==> src/rtl/core_pkg.sv <==
// Shared decode types and encodings for the RV32 decode stage.
package core_pkg;

    localparam logic [6:0] OPC_OP     = 7'b0110011;
    localparam logic [6:0] OPC_OP_IMM = 7'b0010011;

    localparam logic [6:0] F7_BASE = 7'b0000000;
    localparam logic [6:0] F7_ALT  = 7'b0100000;

    localparam int IMM_W = 12;

    // imm holds the raw 12-bit I-immediate (or zero-extended shamt); widened at the output
    typedef struct packed {
        logic [6:0]       opcode;
        logic [2:0]       func3;
        logic [6:0]       func7;
        logic [4:0]       rd;
        logic [4:0]       rs1;
        logic [4:0]       rs2;
        logic [IMM_W-1:0] imm;
        logic             use_imm;
        logic             illegal;
    } dec_pkt_t;

    typedef enum logic [1:0] {
        EMPTY = 2'd0,
        ONE   = 2'd1,
        TWO   = 2'd2
    } buf_state_e;

    function automatic logic alu_op_legal(input logic [2:0] func3, input logic [6:0] func7);
        return (func7 == F7_BASE) ||
               ((func7 == F7_ALT) && ((func3 == 3'b000) || (func3 == 3'b101)));
    endfunction

endpackage

==> src/rtl/skid_buffer.sv <==
// Two-entry registered valid/ready slice with flush; full throughput, one cycle latency.
//  state | meaning
//  EMPTY | no word held, out_valid low
//  ONE   | word in main register, presented downstream
//  TWO   | main presented, skid holds the next word, input stalled
module skid_buffer
    import core_pkg::*;
#(
    parameter type T = logic [7:0]
) (
    input  logic clk,
    input  logic rst_n,
    input  logic flush,
    input  T     in_data,
    input  logic in_valid,
    output logic in_ready,
    output T     out_data,
    output logic out_valid,
    input  logic out_ready
);

    buf_state_e state;
    T           main_q;
    T           skid_q;
    logic       in_xfer;
    logic       out_xfer;

    assign in_xfer  = in_valid & in_ready;
    assign out_xfer = out_valid & out_ready;
    assign out_data = main_q;

    always_ff @(posedge clk or negedge rst_n) begin
        if (!rst_n) begin
            state     <= EMPTY;
            main_q    <= '0;
            skid_q    <= '0;
            out_valid <= 1'b0;
            in_ready  <= 1'b1;
        end else if (flush) begin
            state     <= EMPTY;
            out_valid <= 1'b0;
            in_ready  <= 1'b1;
        end else begin
            case (state)
                EMPTY: begin
                    if (in_xfer) begin
                        main_q    <= in_data;
                        out_valid <= 1'b1;
                        state     <= ONE;
                    end
                end
                ONE: begin
                    if (in_xfer && out_xfer) begin
                        main_q <= in_data;
                    end else if (in_xfer) begin
                        skid_q   <= in_data;
                        in_ready <= 1'b0;
                        state    <= TWO;
                    end else if (out_xfer) begin
                        out_valid <= 1'b0;
                        state     <= EMPTY;
                    end
                end
                TWO: begin
                    if (out_xfer) begin
                        main_q   <= skid_q;
                        in_ready <= 1'b1;
                        state    <= ONE;
                    end
                end
                default: begin
                    state     <= EMPTY;
                    out_valid <= 1'b0;
                    in_ready  <= 1'b1;
                end
            endcase
        end
    end

endmodule

==> src/rtl/instr_decoder.sv <==
// RV32 decode stage: field split, legality check, skid-buffered output, illegal counter.
// Define DECODE_IMM_EN to accept OP-IMM and produce immediates; otherwise no immediate logic.
module instr_decoder
    import core_pkg::*;
#(
    parameter int REGISTER_SIZE = 32,
    parameter int ILL_CNT_W     = 8
) (
    input  logic                     clk_i,
    input  logic                     rst_ni,
    input  logic                     flush_i,
    input  logic [31:0]              instr_i,
    input  logic                     instr_valid_i,
    output logic                     instr_ready_o,
    output logic [6:0]               opcode_o,
    output logic [2:0]               func3_o,
    output logic [6:0]               func7_o,
    output logic [4:0]               rd_addr_o,
    output logic [4:0]               rs1_addr_o,
    output logic [4:0]               rs2_addr_o,
    output logic [REGISTER_SIZE-1:0] imm_o,
    output logic                     use_imm_o,
    output logic                     illegal_o,
    output logic                     dec_valid_o,
    input  logic                     dec_ready_i,
    output logic [ILL_CNT_W-1:0]     ill_cnt_o
);

    dec_pkt_t dec_d;
    dec_pkt_t dec_q;

    always_comb begin
        dec_d         = '0;
        dec_d.opcode  = instr_i[6:0];
        dec_d.rd      = instr_i[11:7];
        dec_d.func3   = instr_i[14:12];
        dec_d.rs1     = instr_i[19:15];
        dec_d.rs2     = instr_i[24:20];
        dec_d.func7   = instr_i[31:25];
        dec_d.illegal = 1'b1;
        if (dec_d.opcode == OPC_OP) begin
            dec_d.illegal = !alu_op_legal(dec_d.func3, dec_d.func7);
        end
`ifdef DECODE_IMM_EN
        else if (dec_d.opcode == OPC_OP_IMM) begin
            dec_d.use_imm = 1'b1;
            case (dec_d.func3)
                3'b001: begin
                    dec_d.illegal = (dec_d.func7 != F7_BASE);
                    dec_d.imm     = {{(IMM_W-5){1'b0}}, instr_i[24:20]};
                end
                3'b101: begin
                    dec_d.illegal = !((dec_d.func7 == F7_BASE) || (dec_d.func7 == F7_ALT));
                    dec_d.imm     = {{(IMM_W-5){1'b0}}, instr_i[24:20]};
                end
                default: begin
                    dec_d.illegal = 1'b0;
                    dec_d.imm     = instr_i[31:20];
                end
            endcase
        end
`endif
    end

    skid_buffer #(
        .T(dec_pkt_t)
    ) u_skid (
        .clk       (clk_i),
        .rst_n     (rst_ni),
        .flush     (flush_i),
        .in_data   (dec_d),
        .in_valid  (instr_valid_i),
        .in_ready  (instr_ready_o),
        .out_data  (dec_q),
        .out_valid (dec_valid_o),
        .out_ready (dec_ready_i)
    );

    assign opcode_o   = dec_q.opcode;
    assign func3_o    = dec_q.func3;
    assign func7_o    = dec_q.func7;
    assign rd_addr_o  = dec_q.rd;
    assign rs1_addr_o = dec_q.rs1;
    assign rs2_addr_o = dec_q.rs2;
    assign use_imm_o  = dec_q.use_imm;
    assign illegal_o  = dec_q.illegal;
    // shift amounts are stored with bit 11 clear, so one sign extension serves both forms
    assign imm_o      = {{(REGISTER_SIZE-IMM_W){dec_q.imm[IMM_W-1]}}, dec_q.imm};

    // counts at the output handshake, so a transfer completing in a flush cycle still counts
    always_ff @(posedge clk_i or negedge rst_ni) begin
        if (!rst_ni) begin
            ill_cnt_o <= '0;
        end else if (dec_valid_o && dec_ready_i && dec_q.illegal && (ill_cnt_o != '1)) begin
            ill_cnt_o <= ill_cnt_o + 1'b1;
        end
    end

endmodule
==> config.mk <==
export PLATFORM = asap7
export DESIGN_NAME = instr_decoder
export DESIGN_NICKNAME = d
export VERILOG_FILES = /design/src/rtl/core_pkg.sv /design/src/rtl/skid_buffer.sv /design/src/rtl/instr_decoder.sv
export SDC_FILE = /design/constraint.sdc
export NUM_CORES = 1
export LEC_CHECK = 0
export BUFFER_PORTS_ARGS = -buffer_cell BUFx4_ASAP7_75t_R
export CAP_MARGIN = 5
export CORE_MARGIN = 1
export CORE_UTILIZATION = 55
export CORNER = TC
export CTS_CLUSTER_SIZE = 40
export DETAILED_ROUTE_END_ITERATION = 6
export PLACE_DENSITY = 0.84
export SYNTH_ARGS = -nofsm -noshare
export SYNTH_HDL_FRONTEND = slang
export SYNTH_SLANG_ARGS = --single-unit
==> constraint.sdc <==
# times in ps, capacitances in fF
create_clock -name clk_i -period 470 [get_ports clk_i]
set_clock_uncertainty 20 [all_clocks]
set_input_delay 94 -clock clk_i [delete_from_list [all_inputs] [get_ports clk_i]]
set_output_delay 94 -clock clk_i [all_outputs]
set_load 3 [all_outputs]
== Word-level counts from Yosys, hierarchy flattened ==
Index checks and enable logic that the tools add are counted.
Storage, ports and cells
  bits in registers: 91
  word-level logic and storage cells: 83
  input bits: 37
Cells by class
  equality and inequality tests: 18
  muxes and demuxes: 23
  add/sub/neg operators: 1
  bitwise logic cells: 4
  reductions and logical operators: 17
Operators by type and width (number)
  two-way mux 46 bit: 3
  case mux 46 bit (3 select lines): 1
  equality test 7 x 6 -> 1 bit (second input constant): 2
  two-way mux 2 bit: 6
  inequality test 3 x 2 -> 1 bit (second input constant): 4
  AND reduction 4 bit: 3
  two-way mux 1 bit: 10
  AND reduction 5 bit: 2
  adder 8 x 1 -> 8 bit (second input constant): 1
  inequality test 8 bit (second input constant): 1
  zero test 7 bit: 1
  inequality test 2 x 1 -> 1 bit (second input constant): 3
  inequality test 3 bit (second input constant): 2
  case mux 1 bit (3 select lines): 2
  case mux 2 bit (3 select lines): 1
  logical AND 1 bit: 5
  inequality test 2 bit (second input constant): 2
  inequality test 4 x 2 -> 1 bit (second input constant): 1
  equality test 3 bit (second input constant): 1
  zero test 3 bit: 1
  nonzero test 3 bit: 1
  AND 1 bit: 2
  equality test 2 x 1 -> 1 bit (second input constant): 1
  equality test 2 bit (second input constant): 1
  other kinds (4): 6

== Longest topological paths before layout ==
  depth after elaboration: 8
  mapped depth: 7

== Hierarchy ==
A second synthesis with hierarchy kept.
Second synthesis, totals
  cell total of the unflattened synthesis: 616
  area total of the unflattened synthesis: 82.916 um2
Modules (own cells, without submodules)
  skid_buffer: cells each 542, sequential area each 36.392 um2, area an instance 74.052 um2, instances 1
  instr_decoder: cells each 74, sequential area each 3.033 um2, area an instance 8.865 um2, instances 1

== Least setup slack after synthesis ==
OpenSTA, ideal clock, no wires.
  path kind: input -> register
  start point: input port instr_valid_i
  end point: register u_skid.skid_q[14] (netlist bit)
  arrival time: 270.8 ps
  library setup time: 18.8 ps
  path slack: 160.4 ps
  data required time: 431.2 ps
  stages: 7
  path buffers: 2
  cell sequence: INVx1 > OR3x1 > OR4x1 > BUFx6f > BUFx12f > NAND2x1 > OA21x2
On the way
  word-level cells in the longest chain between the ends: 4
Ends and longest elaborated chain
  start: declaration: RTL line instr_decoder.sv:13  | input logic instr_valid_i,
  AND 1 bit (*): RTL line skid_buffer.sv:28  | assign in_xfer = in_valid & in_ready;
  logical AND 1 bit: RTL line skid_buffer.sv:53  | if (in_xfer && out_xfer) begin
  inverter 1 bit (no source line)
  AND reduction 4 bit (no source line) (*)
  end signal: assignment: RTL line skid_buffer.sv:56  | skid_q <= in_data;
  end: declaration: RTL line skid_buffer.sv:24  | T skid_q;
Every way passes the cells marked *; elsewhere a longest branch is shown, timed or not.
A chain may end at the register's enable or synchronous reset.

== Worst setup path in the final report ==
  start point: register u_skid.state[0]
  end point: register u_skid.main_q (netlist bit u_skid.out_data[17])
On the way
  word-level cells in the longest chain between the ends: 3
Ends and longest elaborated chain
  start: declaration: RTL line skid_buffer.sv:22  | buf_state_e state;
  start signal: assignment: RTL line skid_buffer.sv:34  | state <= EMPTY;
  start signal: assignment: RTL line skid_buffer.sv:40  | state <= EMPTY;
  start signal: assignment: RTL line skid_buffer.sv:49  | state <= ONE;
  equality test 2 bit, or another cell as far along: RTL line skid_buffer.sv:44  | case (state)
  inequality test 2 x 1 -> 1 bit (no source line) or nonzero test 3 bit (tied branches)
  AND reduction 5 bit (no source line)
  end signal: assignment: RTL line skid_buffer.sv:47  | main_q <= in_data;
  end signal: assignment: RTL line skid_buffer.sv:54  | main_q <= in_data;
  end signal: assignment: RTL line skid_buffer.sv:66  | main_q <= skid_q;
  end: declaration: RTL line skid_buffer.sv:23  | T main_q;
Parallel ways exist; a longest one is shown, timed or not.

==> impl_metrics.ini <==
[layout]
stdcell_count = 666
fillCellCount = 567
syn_to_final_growth_pct = 21.5
num_antenna_cells = 0
drive_gt1_share_pct = 31.4
seq_area_um2 = 29.6
multi_input_area_um2 = 23.9
final_nets = 622

[timing]
tns_ps = 0
setup_violations = 0
report.final.slew_viol_count = 0
hold_violations = 0
slew_headroom_pct = 12.1
tightest_slew_ps = 281
final.period_utilization_pct = 75.9
rsz0062_at_grt = false
min_period_ps = 357
max_freq_ghz = 2.80

[setup_path]
critPathMaxFanout = 22
crit_chain = INVx1, OR4x1, AO31x2, BUFx3, NAND2x1, OA21x2
worstPathArrival_ps = 385
critPathLaunchType = flip-flop
slowest_delay_ps = 84
critPathSlowestCell = DFFASRHQNx1
crit_type = reg2reg
critPathCaptureType = flip-flop
cp.required_ps = 498

[synth]
synth_warnings = 1
ys_seq_area_share_pct = 49.2
yosysUniqueCellTypes = 25
synth_compound_gate_area_share_pct = 18.8
synth_area_um2 = 60.1
synth_comb_area_leader = simple AND/OR/NAND/NOR gates
avgSynthCellArea_um2 = 0.138
yosys.area_share.simple_pct = 19.6
syn_inst = 436
synth_xor_xnor_area_share_pct = 1.33
synth_area_leaders = DFFASRHQNx1 49%, OA21x2 12%, NAND2x1 10%
ys.flop_type = DFFASRHQNx1
yosysTopAreaCell = DFFASRHQNx1
synth_most_common_cell = DFFASRHQNx1
synthArstFlopShare_pct = 100
synth_common_cells = 78 x DFFASRHQNx1, 71 x NAND2x1, 70 x OA21x2
synth_top_area_share_pct = 49.2
yosys_register_bits = 78
yosys.area_share.adder_pct = 0

[routing]
viasPerCell = 6.15
wl_m3_um = 515
drc = 0
drtAntennaViolNets = 0
wl_m2_um = 363
via_count = 4099
routed_wl_um = 1090
routedWlPerCell_um = 1.63
route.m4.wl_um = 134
dr.pass1.iters = 2
drt_iter0_drc = 91

[die]
pin_count = 113
core_area_um2 = 107
die_h_um = 12.5
core.rowCount = 38
start_util_pct = 56.2
die_area_um2 = 155
fp.dieW_um = 12.5

[global_routing]
grtUsageTotal_pct = 8.90
grt_max_degree = 79
grt_pass1_vias = 3932
overflow = 0
grt_pass1_wl_um = 1790

[run]
drv_cap = 0

[placement]
io_buffers = 79
place.gp.congestion = 0.538
dp_hpwl_um = 780
dp_cells = 650

[clocking]
clkSinkCount = 78
htreeDepth = 3
postCtsHoldBufs = 0
post_cts_resized = 0
clk_latency_ps = 65
cts_made_buffers = 9
clk_path_buf_depth = 2
cts_setup_buffers = 0
clock_tree.root_cell = BUFx2
path_clk_slew_ps = 36
cts_tree = done

[run_status]
outcome = finished clean

[min_path]
hold_class = in2async

[power_and_ir_drop]
leakage_nw = 49.6
powerDensity_nw_per_um2 = 10800
irDropWorstVdd_mv = 5.66
-- cells in the final DEF, fill, tap and decap left out, drive strengths merged --
cell type / n
OR5: 3
NAND2: 71
DFFASRHQN: 78
AO31: 1
XOR2: 1
TIELO: 33
XNOR2: 4
OR2: 2
AO21: 37
OAI21: 3
OR3: 8
AOI21: 2
TIEHI: 78
OR4: 8
OA211: 1
OA21: 70
NOR2: 35
BUF: 98
INV: 52
AND2: 5
-- metrics by stage --
stage / util, % / instance area, um2 / hold WS, ps / worst slack, ps / power [mW]
2_1_floorplan: - / 64.9 / 47.3 / 160 / 0.582
3_3_place_gp: 66.7 / 71.3 / 50.9 / 98.3 / 0.667
3_5_place_dp: 66.7 / 71.3 / 50.9 / 94.2 / 0.672
4_1_cts: 68.3 / 73.0 / 21.3 / 116 / 0.795
5_1_grt: 68.3 / 73.0 / 19.1 / 100 / 0.819
6_report: 68.3 / 73.0 / 19.0 / 113 / 0.792
-- area by class of cell --
| cell class | count | area share (%) |
|---|---|---|
| well taps | 76 | 3.03 |
| flip-flops and latches | 78 | 40.5 |
| repair buffers | 83 | 11.7 |
| multi-input cells | 251 | 32.7 |
| clock inverters | 1 | 0.120 |
| inverters | 51 | 3.09 |
| clock buffers | 15 | 2.28 |
| tie cells | 111 | 6.65 |
-- path summary, 6_finish.rpt --
path,start,to,slack (ps),cells after the start
setup / recovery,u_skid.state[0]$_DFFE_PN0P_,u_skid.out_data[17]$_DFFE_PN0P_,113,6
hold / removal,rst_ni,u_skid.out_data[16]$_DFFE_PN0P_,19,1
setup reg to reg,u_skid.state[0]$_DFFE_PN0P_,u_skid.out_data[17]$_DFFE_PN0P_,113,6
hold reg to reg,u_skid.out_data[42]$_DFFE_PN0P_,u_skid.out_data[42]$_DFFE_PN0P_,48,2
max in group asynchronous,rst_ni,u_skid.skid_q[31]$_DFFE_PN0P_,320,1
min in group clk_i,flush_i,u_skid.state[0]$_DFFE_PN0P_,24,2
-- routing by layer --
layer	part of all wire (%)	global-route usage [%]	vias to the layer above
M1	-	-	1540
M2	33	18.7	2208
M3	47	17.5	279
M4	12	3.45	72
M5	6.7	4.46	0
M6	0	0	0
M7	0	0	-
-- logic make-up after synthesis --
kind of cell	count (synthesis)
AOI/OAI and AO/OA	114
and+or+nand+nor	132
other	2
buffers and inverters	105
xor gates and xnor gates	5
DFF	78
-- sequential cells by signal, summed over array words and instances (netlist names) --
signal and flops:
ill_cnt_o 8, u_skid.in_ready 1, u_skid.out_data 33, u_skid.out_valid 1, u_skid.skid_q 33, u_skid.state 2
-- critical path, delay by kind of cell, from the launching register on --
family                 cells  cell delay (ps)
buffers and inverters      2               88
AND/OR/NAND/NOR            2               65
flip-flops                 1               84
AO/OA/AOI/OAI              2               74
-- power breakdown --
part	switching, mW	leakage, nW	internal [mW]	total, mW
logic	0.137	32.8	0.172	0.309
clock network	0.0655	2.11	0.0612	0.127
registers	0.0628	14.7	0.294	0.357
total	0.265	49.6	0.527	0.792
Note: power is estimated with default switching activity, not from simulation.
